--- src/rtl/dispense_ctrl.sv ---
// Vending dispense controller: pay/request -> stock check -> motor pulse -> done or refund.
// Optional drop-sensor confirmation and jam lockout are built when DISPENSE_SENSE_EN is defined.
module dispense_ctrl #(
  parameter int NUM_SLOTS     = 4,
  parameter int STOCK_W       = 4,
  parameter int PULSE_CYCLES  = 8,
  parameter int SENSE_TIMEOUT = 16,
  parameter int SEL_W         = 2
) (
  input  logic                 clk,
  input  logic                 rst,
  input  logic                 req_valid,
  input  logic [SEL_W-1:0]     req_slot,
  input  logic                 payment_ok,
  input  logic                 restock_valid,
  input  logic [SEL_W-1:0]     restock_slot,
  input  logic [STOCK_W-1:0]   restock_qty,
  input  logic                 drop_sense,
  input  logic                 clr_jam,
  output logic                 req_ready,
  output logic [NUM_SLOTS-1:0] motor,
  output logic                 done,
  output logic                 refund,
  output logic                 jam,
  output logic [NUM_SLOTS-1:0] stock_empty
);

  localparam int CNT_MAX = (PULSE_CYCLES > SENSE_TIMEOUT) ? PULSE_CYCLES : SENSE_TIMEOUT;
  localparam int CNT_W   = $clog2(CNT_MAX + 1);

  typedef enum logic [2:0] {IDLE, CHECK, PULSE, SENSE, DONE} state_e;

  state_e                 state_q, state_d;
  logic [SEL_W-1:0]       slot_q, slot_d;
  logic [CNT_W-1:0]       cnt_q, cnt_d;
  logic [NUM_SLOTS-1:0]   motor_q, motor_d;
  logic                   done_q, done_d;
  logic                   refund_q, refund_d;
  logic                   jam_q, jam_d;
  logic [STOCK_W-1:0]     stock_q [NUM_SLOTS];
  logic [STOCK_W-1:0]     stock_d [NUM_SLOTS];

  logic [NUM_SLOTS-1:0]   slot_oh, restock_oh;
  logic [STOCK_W-1:0]     slot_stock;
  logic                   slot_ok;
  logic                   dec_en;
  logic [STOCK_W:0]       sum;

  // Out-of-range indices decode to an all-zero one-hot, which makes them unsellable and unrestockable.
  always_comb begin
    slot_oh    = '0;
    restock_oh = '0;
    slot_stock = '0;
    for (int unsigned i = 0; i < NUM_SLOTS; i++) begin
      slot_oh[i]    = (32'(slot_q) == i);
      restock_oh[i] = restock_valid && (32'(restock_slot) == i);
      if (slot_oh[i]) slot_stock = stock_q[i];
    end
    slot_ok = (|slot_oh) && (slot_stock != '0);
  end

  always_comb begin
    state_d  = state_q;
    slot_d   = slot_q;
    cnt_d    = cnt_q;
    motor_d  = motor_q;
    done_d   = 1'b0;
    refund_d = 1'b0;
    jam_d    = jam_q;
    dec_en   = 1'b0;
    case (state_q)
      IDLE: begin
        if (req_valid && payment_ok && req_ready) begin
          slot_d  = req_slot;
          state_d = CHECK;
        end
`ifdef DISPENSE_SENSE_EN
        if (clr_jam) jam_d = 1'b0;
`endif
      end
      CHECK: begin
        if (slot_ok) begin
          dec_en  = 1'b1;
          motor_d = slot_oh;
          cnt_d   = '0;
          state_d = PULSE;
        end else begin
          refund_d = 1'b1;
          state_d  = IDLE;
        end
      end
      PULSE: begin
        if (cnt_q == CNT_W'(PULSE_CYCLES - 1)) begin
          motor_d = '0;
          cnt_d   = '0;
`ifdef DISPENSE_SENSE_EN
          state_d = SENSE;
`else
          done_d  = 1'b1;
          state_d = DONE;
`endif
        end else begin
          cnt_d = cnt_q + 1'b1;
        end
      end
`ifdef DISPENSE_SENSE_EN
      SENSE: begin
        if (drop_sense) begin
          done_d  = 1'b1;
          state_d = DONE;
        end else if (cnt_q == CNT_W'(SENSE_TIMEOUT - 1)) begin
          refund_d = 1'b1;
          jam_d    = 1'b1;
          state_d  = IDLE;
        end else begin
          cnt_d = cnt_q + 1'b1;
        end
      end
`endif
      DONE:    state_d = IDLE;
      default: state_d = IDLE;
    endcase
  end

  // Decrement and restock fold into one add so a coincident pair saturates on the net result.
  always_comb begin
    sum = '0;
    for (int unsigned i = 0; i < NUM_SLOTS; i++) begin
      sum = {1'b0, stock_q[i]}
          - (STOCK_W+1)'(dec_en && slot_oh[i])
          + (restock_oh[i] ? {1'b0, restock_qty} : '0);
      stock_d[i] = sum[STOCK_W] ? '1 : sum[STOCK_W-1:0];
    end
  end

  always_ff @(posedge clk) begin
    if (rst) begin
      state_q  <= IDLE;
      slot_q   <= '0;
      cnt_q    <= '0;
      motor_q  <= '0;
      done_q   <= 1'b0;
      refund_q <= 1'b0;
      jam_q    <= 1'b0;
      for (int unsigned i = 0; i < NUM_SLOTS; i++) stock_q[i] <= '0;
    end else begin
      state_q  <= state_d;
      slot_q   <= slot_d;
      cnt_q    <= cnt_d;
      motor_q  <= motor_d;
      done_q   <= done_d;
      refund_q <= refund_d;
      jam_q    <= jam_d;
      for (int unsigned i = 0; i < NUM_SLOTS; i++) stock_q[i] <= stock_d[i];
    end
  end

`ifndef DISPENSE_SENSE_EN
  logic unused_sense;
  assign unused_sense = drop_sense ^ clr_jam;
`endif

  always_comb begin
    for (int unsigned i = 0; i < NUM_SLOTS; i++) stock_empty[i] = (stock_q[i] == '0);
  end

  assign req_ready = (state_q == IDLE) && !jam_q;
  assign motor     = motor_q;
  assign done      = done_q;
  assign refund    = refund_q;
  assign jam       = jam_q;

endmodule
--- config.mk ---
export PLATFORM = asap7
export DESIGN_NAME = dispense_ctrl
export DESIGN_NICKNAME = d
export VERILOG_FILES = /design/src/rtl/dispense_ctrl.sv
export SDC_FILE = /design/constraint.sdc
export NUM_CORES = 1
export LEC_CHECK = 0
export BUFFER_PORTS_ARGS = -buffer_cell BUFx2_ASAP7_75t_R
export CAP_MARGIN = 20
export CORE_ASPECT_RATIO = 1.5
export CORE_MARGIN = 1
export CORE_UTILIZATION = 55
export CORNER = BC
export DETAILED_ROUTE_END_ITERATION = 8
export HOLD_SLACK_MARGIN = 15.0
export PLACE_DENSITY = 0.77
export REMOVE_ABC_BUFFERS = 1
export SYNTH_ARGS = -nofsm -noshare
export SYNTH_HDL_FRONTEND = slang
export SYNTH_SLANG_ARGS = --single-unit
--- constraint.sdc ---
# times in ps, capacitances in fF
create_clock -name clk -period 320 [get_ports clk]
set_input_delay 16 -clock clk [delete_from_list [all_inputs] [get_ports clk]]
set_output_delay 16 -clock clk [all_outputs]
set_load 2 [all_outputs]
--- asap7_excerpts/config.mk ---
# Excerpt of asap7/config.mk
# A value set with ?= is a default, which the design's own settings replace.
export DONT_USE_CELLS          = *x1p*_ASAP7* *xp*_ASAP7*
export DONT_USE_CELLS          += SDF* ICG*
export MIN_ROUTING_LAYER       ?= M2
export MIN_CLK_ROUTING_LAYER   ?= M4
export MAX_ROUTING_LAYER       ?= M7
--- asap7_excerpts/tech.lef ---
# Excerpt of asap7/lef/asap7_tech_1x_201209.lef
LAYER M2
  TYPE ROUTING ;
  DIRECTION HORIZONTAL ;
  WIDTH 0.018 ;
  PITCH 0.045 0.036 ;
END M2
LAYER M3
  TYPE ROUTING ;
  DIRECTION VERTICAL ;
  PITCH 0.036 ;
  WIDTH 0.018 ;
END M3
LAYER M4
  TYPE ROUTING ;
  DIRECTION HORIZONTAL ;
  PITCH 0.048 ;
  WIDTH 0.024 ;
END M4
LAYER M5
  TYPE ROUTING ;
  DIRECTION VERTICAL ;
  PITCH 0.048 ;
  WIDTH 0.024 ;
END M5
LAYER M6
  TYPE ROUTING ;
  DIRECTION HORIZONTAL ;
  PITCH 0.064 ;
  WIDTH 0.032 ;
END M6
LAYER M7
  TYPE ROUTING ;
  DIRECTION VERTICAL ;
  PITCH 0.064 ;
  WIDTH 0.032 ;
  TYPE ROUTING ;
  DIRECTION VERTICAL ;
END M7
# Excerpt of asap7/lef/asap7sc7p5t_28_R_1x_220121a.lef
SITE asap7sc7p5t
  CLASS CORE ;
  SIZE 0.054 BY 0.270 ;
END asap7sc7p5t
--- asap7_excerpts/setRC.tcl ---
# Excerpt of asap7/setRC.tcl
# kohm/um and fF/um, for estimates until the routed wires are extracted.
set_layer_rc -layer M2 -resistance 4.62311E-02 -capacitance 1.84542E-01
set_layer_rc -layer M3 -resistance 3.63251E-02 -capacitance 1.53955E-01
set_layer_rc -layer M4 -resistance 2.03083E-02 -capacitance 1.89434E-01
set_layer_rc -layer M5 -resistance 1.93005E-02 -capacitance 1.71593E-01
set_layer_rc -layer M6 -resistance 1.18619E-02 -capacitance 1.76146E-01
set_layer_rc -layer M7 -resistance 1.25311E-02 -capacitance 1.47030E-01
set_wire_rc -signal -resistance 3.23151E-02 -capacitance 1.73323E-01
set_wire_rc -clock -resistance 5.13971E-02 -capacitance 1.44549E-01
--- asap7_excerpts/cells.lib ---
/* An excerpt, not the whole library; the values are those that the flow read. It holds, for a
   selection of cell families, the type with the most instances after synthesis of the first run. It
   also covers part of the worst setup path after synthesis of the first run. Delay tables are given
   for some arcs of that path. The other tables are samples, cut to their first index points. All
   files have the units and conditions of the first. Other cells, attributes and tables are omitted.
   */
/* asap7/lib/NLDM/asap7sc7p5t_INVBUF_RVT_FF_nldm_220122.lib.gz */
library (asap7sc7p5t_INVBUF_RVT_FF_nldm_211120) {
  delay_model : table_lookup;
  capacitive_load_unit (1,ff);
  leakage_power_unit : "1pW";
  time_unit : "1ps";
  voltage_unit : "1V";
  nom_temperature : 0;
  nom_voltage : 0.77;
  operating_conditions (PVT_0P77V_0C) {
    process : 1;
    temperature : 0;
    voltage : 0.77;
  }
  lu_table_template (delay_template_7x7_x1) {
    variable_1 : input_net_transition;
    variable_2 : total_output_net_capacitance;
  }
  power_lut_template (power_template_7x7_x1) {
    variable_1 : input_transition_time;
    variable_2 : total_output_net_capacitance;
  }
  cell (BUFx3_ASAP7_75t_R) {
    area : 0.08748;
    pin (Y) {
      direction : output;
      function : "A";
      timing () {
        related_pin : "A";
        timing_sense : positive_unate;
        timing_type : combinational;
        cell_fall (delay_template_7x7_x1) {
          index_1 ("5, 10, 20, 40, 80, 160, 320");
          index_2 ("1.44, 2.88, 5.76, 11.52, 23.04, 46.08, 92.16");
          values ( \
            "12.1753, 13.7857, 16.5021, 21.2998, 30.376, 48.2728, 83.9723", \
            "13.7892, 15.4008, 18.1104, 22.91, 31.9999, 49.9048, 85.5989", \
            "16.8735, 18.4813, 21.196, 26.0084, 35.091, 52.977, 88.6855", \
            "21.4569, 23.1935, 26.0286, 30.9357, 40.0614, 57.9568, 93.6266", \
            "27.9178, 29.7985, 32.795, 37.8172, 47.0131, 64.9496, 100.498", \
            "36.7644, 38.8452, 42.1467, 47.4446, 56.6964, 74.5096, 110.114", \
            "49.6091, 51.953, 55.6697, 61.3955, 71.0156, 88.8578, 124.479" \
          );
        }
      }
    }
    pin (A) {
      direction : input;
      capacitance : 0.693513;
      rise_capacitance : 0.693366;
      fall_capacitance : 0.693513;
    }
  }
  cell (INVx1_ASAP7_75t_R) {
    area : 0.04374;
    leakage_power () {
      value : 32.6162;
    }
    pin (Y) {
      direction : output;
      function : "!A";
      internal_power () {
        related_pin : "A";
        rise_power (power_template_7x7_x1) {
          index_1 ("5, 10");
          index_2 ("0.72, 1.44, 2.88");
          values ( \
            "0.156114, 0.160783, 0.164614", \
            "0.150311, 0.153121, 0.155965" \
          );
        }
      }
    }
    pin (A) {
      direction : input;
      capacitance : 0.683716;
      rise_capacitance : 0.683678;
      fall_capacitance : 0.683716;
    }
  }
}
/* asap7/lib/NLDM/asap7sc7p5t_SIMPLE_RVT_FF_nldm_211120.lib.gz */
library (asap7sc7p5t_SIMPLE_RVT_FF_nldm_250407) {
  lu_table_template (delay_template_7x7) {
    variable_1 : input_net_transition;
    variable_2 : total_output_net_capacitance;
  }
  cell (AND2x2_ASAP7_75t_R) {
    area : 0.08748;
    cell_leakage_power : 91.3895;
    leakage_power () {
      value : 91.3895;
    }
    pin (Y) {
      direction : output;
      function : "(A * B)";
    }
    pin (A) {
      direction : input;
      capacitance : 0.565527;
      rise_capacitance : 0.565527;
      fall_capacitance : 0.554236;
    }
    pin (B) {
      direction : input;
      capacitance : 0.577011;
      rise_capacitance : 0.576139;
      fall_capacitance : 0.577011;
    }
  }
  cell (NAND2x1_ASAP7_75t_R) {
    area : 0.08748;
    pin (Y) {
      direction : output;
      function : "(!A) + (!B)";
      timing () {
        related_pin : "A";
        timing_sense : negative_unate;
        timing_type : combinational;
        cell_fall (delay_template_7x7) {
          index_1 ("5, 10, 20, 40, 80, 160, 320");
          index_2 ("0.72, 1.44, 2.88, 5.76, 11.52, 23.04, 46.08");
          values ( \
            "5.66927, 7.16922, 10.1039, 15.9125, 27.5107, 50.6501, 96.9405", \
            "6.52672, 8.19198, 11.166, 17.006, 28.6087, 51.7564, 98.1068", \
            "7.63134, 9.55224, 12.9468, 19.0134, 30.6546, 53.8143, 100.117", \
            "8.94421, 11.3913, 15.4823, 22.4075, 34.6387, 57.8623, 104.193", \
            "9.953, 13.2663, 18.6856, 27.2252, 41.2865, 65.868, 112.31", \
            "9.6086, 14.2916, 21.6946, 33.1222, 50.7565, 79.1378, 128.274", \
            "6.20106, 12.6839, 22.9249, 38.5928, 61.92, 97.5273, 154.559" \
          );
        }
      }
    }
    pin (A) {
      direction : input;
      capacitance : 1.07898;
      rise_capacitance : 1.07898;
      fall_capacitance : 1.04531;
    }
    pin (B) {
      direction : input;
      capacitance : 1.08055;
      rise_capacitance : 1.07894;
      fall_capacitance : 1.08055;
    }
  }
  cell (OR4x1_ASAP7_75t_R) {
    area : 0.10206;
    pin (Y) {
      direction : output;
      function : "(A) + (B) + (C) + (D)";
      timing () {
        related_pin : "C";
        timing_sense : positive_unate;
        timing_type : combinational;
        cell_fall (delay_template_7x7) {
          index_1 ("5, 10, 20, 40, 80, 160, 320");
          index_2 ("0.72, 1.44, 2.88, 5.76, 11.52, 23.04, 46.08");
          values ( \
            "25.011, 27.8934, 32.5978, 40.5182, 54.6336, 81.568, 134.871", \
            "25.9044, 28.7735, 33.4832, 41.4054, 55.5268, 82.4623, 135.765", \
            "27.6714, 30.5369, 35.2469, 43.1719, 57.2928, 84.2386, 137.544", \
            "30.6466, 33.6204, 38.3894, 46.3987, 60.5524, 87.5018, 140.802", \
            "35.292, 38.3431, 43.2666, 51.441, 65.8672, 92.9728, 146.29", \
            "43.4682, 46.7068, 51.8352, 60.2463, 74.8031, 102.075, 155.58", \
            "58.0273, 61.5575, 67.1063, 75.9418, 90.8791, 118.162, 171.656" \
          );
        }
      }
    }
    pin (A) {
      direction : input;
      capacitance : 0.65693;
      rise_capacitance : 0.65693;
      fall_capacitance : 0.65538;
    }
    pin (B) {
      direction : input;
      capacitance : 0.613645;
      rise_capacitance : 0.602144;
      fall_capacitance : 0.613645;
    }
    pin (C) {
      direction : input;
      capacitance : 0.612334;
      rise_capacitance : 0.599666;
      fall_capacitance : 0.612334;
    }
    pin (D) {
      direction : input;
      capacitance : 0.630443;
      rise_capacitance : 0.61667;
      fall_capacitance : 0.630443;
    }
  }
}
/* asap7/lib/NLDM/asap7sc7p5t_SEQ_RVT_FF_nldm_220123.lib */
library (asap7sc7p5t_SEQ_RVT_FF_nldm_220123) {
  power_lut_template (passive_power_template_7x1) {
    variable_1 : input_transition_time;
  }
  cell (DFFHQNx1_ASAP7_75t_R) {
    area : 0.2916;
    leakage_power () {
      value : 150.698;
    }
    pin (QN) {
      direction : output;
      function : "IQN";
    }
    pin (CLK) {
      direction : input;
      capacitance : 0.52201;
      rise_capacitance : 0.517449;
      fall_capacitance : 0.52201;
      internal_power () {
        when : "(!D * !QN)";
        fall_power (passive_power_template_7x1) {
          index_1 ("5, 10, 20");
          values ( \
            "0.729938, 0.724046, 0.718802" \
          );
        }
      }
    }
    pin (D) {
      direction : input;
      capacitance : 0.62135;
      rise_capacitance : 0.62135;
      fall_capacitance : 0.619256;
    }
    ff (IQN,IQNN) {
      clocked_on : "CLK";
      next_state : "!D";
    }
  }
}
Cells and area after synthesis of the first run, for the excerpt's cell types

Instances and area:

| library cell                  | number | area of all instances (sq um) |
|---|---|---|
| INVx1                         | 41     | 1.793 |
| DFFHQNx1                      | 32     | 9.331 |
| AND2x2                        | 16     | 1.400 |
| NAND2x1                       | 15     | 1.312 |
| OR4x1                         | 9      | 0.919 |
| BUFx3                         | 1      | 0.087 |
| types not in the excerpt (34) | 154    | 19.333 |
| total                         | 268    | 34.176 |

Cell delays on the worst setup path before layout of the first run

Ideal clock, no wire load.

Path type: reg2reg
Launch clock arrival: 0.0 ps

Arc by arc:

| library cell | arc       | edges        | input slew (ps) | load (fF) | cell delay (ps) |
|---|---|---|---|---|---|
| DFFHQNx1     | CLK to QN | rise to fall | 0.0             | 2.50      | 38.5 |
| INVx1        | A to Y    | fall to rise | 22.8            | 1.21      | 11.1 |
| AND3x1       | B to Y    | rise to rise | 13.4            | 1.71      | 21.8 |
| AND4x1       | D to Y    | rise to rise | 15.1            | 1.59      | 26.1 |
| XNOR2x2      | B to Y    | rise to rise | 15.7            | 2.15      | 24.4 |
| NAND2x1      | A to Y    | rise to fall | 11.1            | 1.65      | 8.8 |
| FAx1         | CI to CON | fall to rise | 12.9            | 3.98      | 33.0 |
| INVx1        | A to Y    | rise to fall | 60.0            | 0.65      | 10.1 |
| AND3x1       | A to Y    | fall to fall | 13.9            | 0.61      | 12.5 |
| OR4x1        | C to Y    | fall to fall | 5.9             | 0.57      | 24.6 |
| AO221x1      | B1 to Y   | fall to fall | 9.1             | 0.69      | 19.9 |
| BUFx3        | A to Y    | fall to fall | 8.8             | 5.52      | 17.5 |
| OAI21x1      | B to Y    | fall to rise | 12.4            | 0.62      | 6.0 |

Arrival time: 254.2 ps
Required time: 305.7 ps
Path slack: 51.4 ps

==> out/metrics.json, run 1 <==
{
  "run_status": {
    "run_status": "finished clean"
  },
  "power_and_ir_drop": {
    "cellPowerDensity_mw_per_mm2": 23700,
    "power.internal_uw": 559,
    "vdd.ir_drop.worst_v": 0.00395,
    "power_spent_charging_and_discharging_nets_uw": 326,
    "sequentialPowerShare_pct": 30.3,
    "leakagePower_nw": 23.0,
    "comb_power_share_pct": 59.8,
    "share_clk_of_total_power_pct": 9.9,
    "switching_share_pct": 36.8
  },
  "clock_tree": {
    "post_cts_resized": 0,
    "post-cts-setup-buffer-count": 0,
    "cts_tree": "done",
    "cts-htree-levels": 2,
    "ctsRootBufferMaster": "BUFx2",
    "cts.sink_count": 32,
    "maximum_clock_insertion_buffer_count": 2,
    "cts_hold_repair.buffers": 5,
    "cts_inserted_buffers": 5,
    "clkSlewWorstSetupHoldPaths_ps": 22,
    "worstSkewPairLatency_ps": 38
  },
  "drt": {
    "drt_pass1_iterations": 3,
    "routed_wire_length_per_instance_um": 1.56,
    "route.antenna.remaining_nets": 0,
    "drt_drc_violations_left": 0,
    "drt_wirelength_um": 559,
    "first_iter_violations": 36,
    "detailroute.via_count": 2226,
    "detail_route.vias_per_cell": 6.20
  },
  "die": {
    "core-area_sq_um": 60.2,
    "ios": 27,
    "die_x_um": 8.44,
    "chip_height_um": 11.7,
    "fp-row-count": 35,
    "dieArea_sq_um": 98.3,
    "initial_utilization_pct": 56.8
  },
  "timing": {
    "max_slew.worst_pin.slew_ps": 90.9,
    "setup_violating_endpoint_count_in_the_final_report": 0,
    "portion_of_the_clock_cycle_consumed_by_the_worst_path_in_the_final_layout_pct": 88.6,
    "holdWs_ps": 16.3,
    "rsz_0062_raised_after_global_routing": "false",
    "postLayoutSetupSlackWorst_ps": 36.5,
    "number_of_failing_hold_endpoints_at_the_final_stage": 0,
    "fin_tns_setup_ps": 0,
    "finalClockSkew_ps": 3.57,
    "slew_violations": 0,
    "fin_crit_ps": 283,
    "max_freq_ghz": 3.53,
    "timing.max_slew.rel_slack_pct": 71.6
  },
  "setup_path": {
    "path_delay_family": "simple AND/OR/NAND/NOR gates",
    "critPathMaxFanout": 4,
    "worstPathBufferInverterCount": 2,
    "critPathKind": "flop to flop",
    "worstPathCellList": "INVx1 -> AND3x1 -> AND4x1 -> XNOR2x2 -> NAND2x1 -> FAx1 -> INVx1 -> AND3x1 -> OR4x1 -> AO221x1 -> OAI21x1",
    "kind_of_start_point_of_the_critical_path": "flop",
    "cp_slowest_stage_delay_ps": 45,
    "critical_path.endpoint_type": "flop",
    "timing.critical_path.arrival_ps": 310,
    "crit_slowest_cell": "DFFHQNx1",
    "critical_path_required_ps": 346
  },
  "min_path": {
    "holdCritPathClass": "input pin to flop"
  },
  "finish": {
    "post_route_cells_drive_above_1_share_pct": 38.1,
    "layout.cells.most_common": "INVx1",
    "antenna-diode-count": 0,
    "finalNetCount": 312,
    "layout_common_cells": "INVx1 (41), BUFx2 (33), DFFHQNx1 (32), AND2x2 (16)",
    "layout-area-overhead-vs-synth_pct": 9.26
  },
  "yosys": {
    "synth.cell_area_sq_um": 34.2,
    "post_synth_inst_count": 268,
    "synthFlopType": "DFFHQNx1",
    "yosysWarnings": 1,
    "async_set_or_reset_register_ratio_after_synthesis_pct": 0,
    "synth-seq-cells": 32,
    "synthesis.area_per_instance_sq_um": 0.128,
    "post_synth_num_cell_types": 40,
    "ys_seq_area_share_pct": 27.3
  },
  "global_route": {
    "globalRoute.totalOverflow": 0,
    "gr-usage-m4_pct": 2.31,
    "groute.layer.m3.usage_pct": 17.3,
    "first_global_vias": 2224,
    "grt_start_max_net_pins": 20,
    "grt.total_usage_pct": 7.47,
    "global_route.peak_usage_layer": "M3",
    "globalRoutem2Util_pct": 14.1,
    "first_pass_grt_wire_length_um": 935
  },
  "place": {
    "place.port_buffers": 23,
    "place.detailed.hpwl_um": 446,
    "placement.setup.worst_slack_ps": 41.6,
    "routabilityCongestion": 0.514
  },
  "run": {
    "drv_cap": 0
  }
}
[power by group through the flow]
stage / logic (mW) / clock network [mW] / registers, mW
floorplan: 0.474 / 0 / 0.268
global placement: 0.524 / 0 / 0.274
detailed placement: 0.528 / 0 / 0.275
CTS: 0.532 / 0.0887 / 0.268
global route: 0.550 / 0.0935 / 0.272
finish: 0.529 / 0.0873 / 0.268
[worst register-to-register path, stage by stage, from the launching register on]
cell and delay (ps):
DFFHQNx1 45, INVx1 12, AND3x1 24, AND4x1 28, XNOR2x2 26, NAND2x1 9
FAx1 35, INVx1 11, AND3x1 13, OR4x1 25, AO221x1 35, OAI21x1 10
[worst paths after layout]
kind / slack, ps / to / startpoint / cells past startpoint
max reg2reg: 37 / stock_q[1][0] / state_q[0] / 11
min: 16 / slot_q[0] / payment_ok / 3
min reg2reg: 36 / motor[2] / motor[2] / 1
max: 37 / stock_q[1][0] / state_q[0] / 11
[per-layer routing]
layer	routed length, um	share of wire [%]
M7	0	0
M6	0	0
M5	16	2.9
M4	36	6.4
M3	314	56
M2	192	34
[final cells by class]
class	instances	area [sq um]
well taps	70	2.04
repair buffers	28	2.04
clock buffers	7	0.598
inverters	42	1.85
multi-input cells	179	21.4
tie cells	1	0.0437
fillers	314	22.9
flip-flops and latches	32	9.33
[synth_stat cells (2+ instances only)]
master	instances	area share, %
INVx1	41	5.2
DFFHQNx1	32	27
AND2x2	16	4.1
NAND2x1	15	3.8
XNOR2x2	15	7.0
AND4x1	11	3.3
OR3x1	11	2.8
OAI21x1	9	3.1
OR4x1	9	2.7
AND3x1	8	2.0
AO21x1	8	2.0
BUFx2	8	1.7
FAx1	8	4.8
NOR2x1	8	2.0
XOR2x2	8	3.8
OAI22x1	6	2.6
AO22x2	5	2.1
OA211x2	5	1.7
OA21x2	5	1.5
AO21x2	4	1.2
AO31x2	4	2.7
AOI21x1	4	1.4
BUFx6f	4	1.7
AND4x2	3	1.0
OR2x2	3	0.77
AO221x1	2	0.85
AO32x1	2	0.68
OA31x2	2	1.3
[logic make-up after synthesis]
| logic type | after synthesis | synth area share (%) |
|---|---|---|
| simple gates | 87 | 23.8 |
| compound gates | 59 | 22.4 |
| buf+inv | 56 | 9.85 |
| flops | 32 | 27.3 |
| xor+xnor | 24 | 11.3 |
| fa+ha+maj | 9 | 5.16 |
| other cells | 1 | 0.128 |
[sequential cells by signal, summed over array words and instances, names as in the netlist]
signal and count:
refund 1, stock_q 16, cnt_q 5, slot_q 2, state_q 3, motor 4
done 1
[stage by stage]
| step | instances | cell area [sq um] | util (%) | power [mW] |
|---|---|---|---|---|
| floorplan | 254 | 32.7 | - | 0.742 |
| global placement | 347 | 36.4 | 60.4 | 0.798 |
| detailed placement | 347 | 36.4 | 60.4 | 0.803 |
| CTS | 359 | 37.3 | 62.0 | 0.889 |
| global route | 359 | 37.3 | 62.0 | 0.915 |
| finish | 359 | 37.3 | 62.0 | 0.884 |
Power figures use the tool's default switching activity.
==> run 2, diff against run 1 <==
Settings changed: BUFFER_PORTS_ARGS -buffer_cell BUFx2_ASAP7_75t_R to -buffer_cell BUFx4_ASAP7_75t_R.
Clock period 320 ps to 270 ps, I/O delays scaled along.
==> out/metrics.json, run 2 (synthesis gave the netlist of run 1 again) <==
{
  "clock_tree": {
    "worstSkewPairLatency_ps": 39,
    "cts_inserted_buffers": 5,
    "maximum_clock_insertion_buffer_count": 2,
    "ctsRootBufferMaster": "BUFx2",
    "clkSlewWorstSetupHoldPaths_ps": 27,
    "cts-htree-levels": 2,
    "cts.sink_count": 32,
    "cts_tree": "done"
  },
  "finish": {
    "post_route_cells_drive_above_1_share_pct": 42.9,
    "layout.cells.most_common": "INVx1",
    "antenna-diode-count": 0,
    "largest_reg_flops": 16,
    "layout_common_cells": "INVx1 (41), DFFHQNx1 (32), BUFx4 (23), BUFx3 (19), AND2x2 (16)",
    "fillerInstances": 317,
    "top_register": "stock_q",
    "finalNetCount": 334,
    "layout-area-overhead-vs-synth_pct": 18.1
  },
  "die": {
    "die_x_um": 8.44,
    "dieArea_sq_um": 98.3,
    "core-area_sq_um": 60.2,
    "initial_utilization_pct": 56.8,
    "chip_height_um": 11.7,
    "ios": 27,
    "fp-row-count": 35
  },
  "timing": {
    "slew_violations": 0,
    "holdWs_ps": 16.2,
    "timing.max_slew.rel_slack_pct": 80.5,
    "number_of_failing_hold_endpoints_at_the_final_stage": 0,
    "max_freq_ghz": 3.71,
    "postLayoutSetupSlackWorst_ps": 0.338,
    "finalClockSkew_ps": 4.29,
    "fin_tns_setup_ps": 0,
    "fin_crit_ps": 270,
    "rsz_0062_raised_after_global_routing": "true",
    "portion_of_the_clock_cycle_consumed_by_the_worst_path_in_the_final_layout_pct": 99.9,
    "setup_violating_endpoint_count_in_the_final_report": 0,
    "max_slew.worst_pin.slew_ps": 62.5
  },
  "setup_path": {
    "kind_of_start_point_of_the_critical_path": "flop",
    "critPathMaxFanout": 4,
    "critPathKind": "flop to flop",
    "timing.critical_path.arrival_ps": 296,
    "critical_path.endpoint_type": "flop",
    "ff2ff_setup_slack_ps": 0.3,
    "worst_r2r_path_depth": 11,
    "worstReg2RegEnd": "stock_q[1][0]",
    "worstReg2RegStart": "state_q[0]",
    "critical_path_required_ps": 297
  },
  "global_route": {
    "grt.total_usage_pct": 8.00,
    "first_global_vias": 2404,
    "first_pass_grt_wire_length_um": 990,
    "globalRoute.totalOverflow": 0,
    "grt_start_max_net_pins": 20
  },
  "drt": {
    "detail_route.vias_per_cell": 6.27,
    "drt_pass1_iterations": 2,
    "route.antenna.remaining_nets": 0,
    "detailroute.via_count": 2395,
    "drt_drc_violations_left": 0,
    "routed_wire_length_per_instance_um": 1.56,
    "drt_wirelength_um": 595,
    "first_iter_violations": 46
  },
  "place": {
    "place.port_buffers": 23,
    "placement.setup.worst_slack_ps": -3.00,
    "place.detailed.hpwl_um": 474,
    "routabilityCongestion": 0.515
  },
  "power_and_ir_drop": {
    "vdd.ir_drop.worst_v": 0.00495,
    "cellPowerDensity_mw_per_mm2": 28600,
    "post-layout-total-power_mw": 1.16,
    "leakagePower_nw": 26.4
  },
  "min_path": {
    "timing.hold.worst_path_depth": 3,
    "destination_of_the_worst_hold_path": "slot_q[1]",
    "holdCritStartpoint": "payment_ok",
    "holdCritPathClass": "input pin to flop"
  },
  "run": {
    "drv_cap": 0
  },
  "run_status": {
    "run_status": "finished clean"
  }
}
[run 2: changes by cell type in the layout (fill, tap and decap cells not counted), sizes merged]
cell	change
INV	+1
BUF	+22
[run 2: final cells by class]
type                    instances  area, sq um  share of cell area [%]
clock buffers                   7        0.875                    2.17
clock inverters                 1        0.102                   0.253
inverters                      42         1.85                    4.59
multi-input cells             179         21.4                    53.1
flip-flops and latches         32         9.33                    23.1
well taps                      70         2.04                    5.06
tie cells                       1       0.0437                   0.108
repair buffers                 50         4.67                    11.6
[run 2: worst max path at each step]
stage                           from             to  slack (ps)  cells after the start
after CTS                 state_q[0]  stock_q[1][3]           1                     11
after detailed placement  state_q[0]  stock_q[1][1]          -3                     11
after global routing      state_q[0]  stock_q[1][0]          -6                     11
after floorplan           state_q[0]  stock_q[1][0]           2                     11
after global placement    state_q[0]  stock_q[1][1]           1                     11
final                     state_q[0]  stock_q[1][0]         0.3                     11
[run 2: per-layer routing]
layer  vias to the layer above  global-route usage (%)  wire length (um)
M7                           -                       0                 0
M6                           0                       0                 0
M5                           0                    2.24                15
M4                          17                    2.57                39
M3                          76                    18.5               343
M2                        1328                    15.1               196
M1                         974                       -                 -
[run 2: what timing repair did]
action	4_1_cts	5_1_grt
setup buffers	2	1
hold buffers	7	0
pin swaps	8	5
setup endpoints to repair	4	4
hold endpoints to repair	16	0
resized for setup	1	0
[run 2: where the power goes]
group | total [mW] | internal (mW) | switching [mW]
combinational | 0.698 | 0.400 | 0.298
sequential | 0.307 | 0.269 | 0.0375
clock | 0.151 | 0.0819 | 0.0689
[run 2: critical path, cell delays in order (launching register included)]
cell and delay [ps]:
DFFHQNx1 41, INVx1 11, AND3x1 24, AND4x1 27
XNOR2x2 25, NAND2x1 9, FAx1 34, INVx1 11
AND3x1 13, OR4x1 22, AO221x2 32, OAI21x1 8
[run 2: per-stage QoR]
step	util, %	cells	instance area (sq um)
6_report	67.0	382	40.4
5_1_grt	67.0	382	40.4
4_1_cts	66.9	381	40.3
3_5_place_dp	64.1	364	38.6
3_3_place_gp	64.1	364	38.6
2_1_floorplan	-	254	32.7
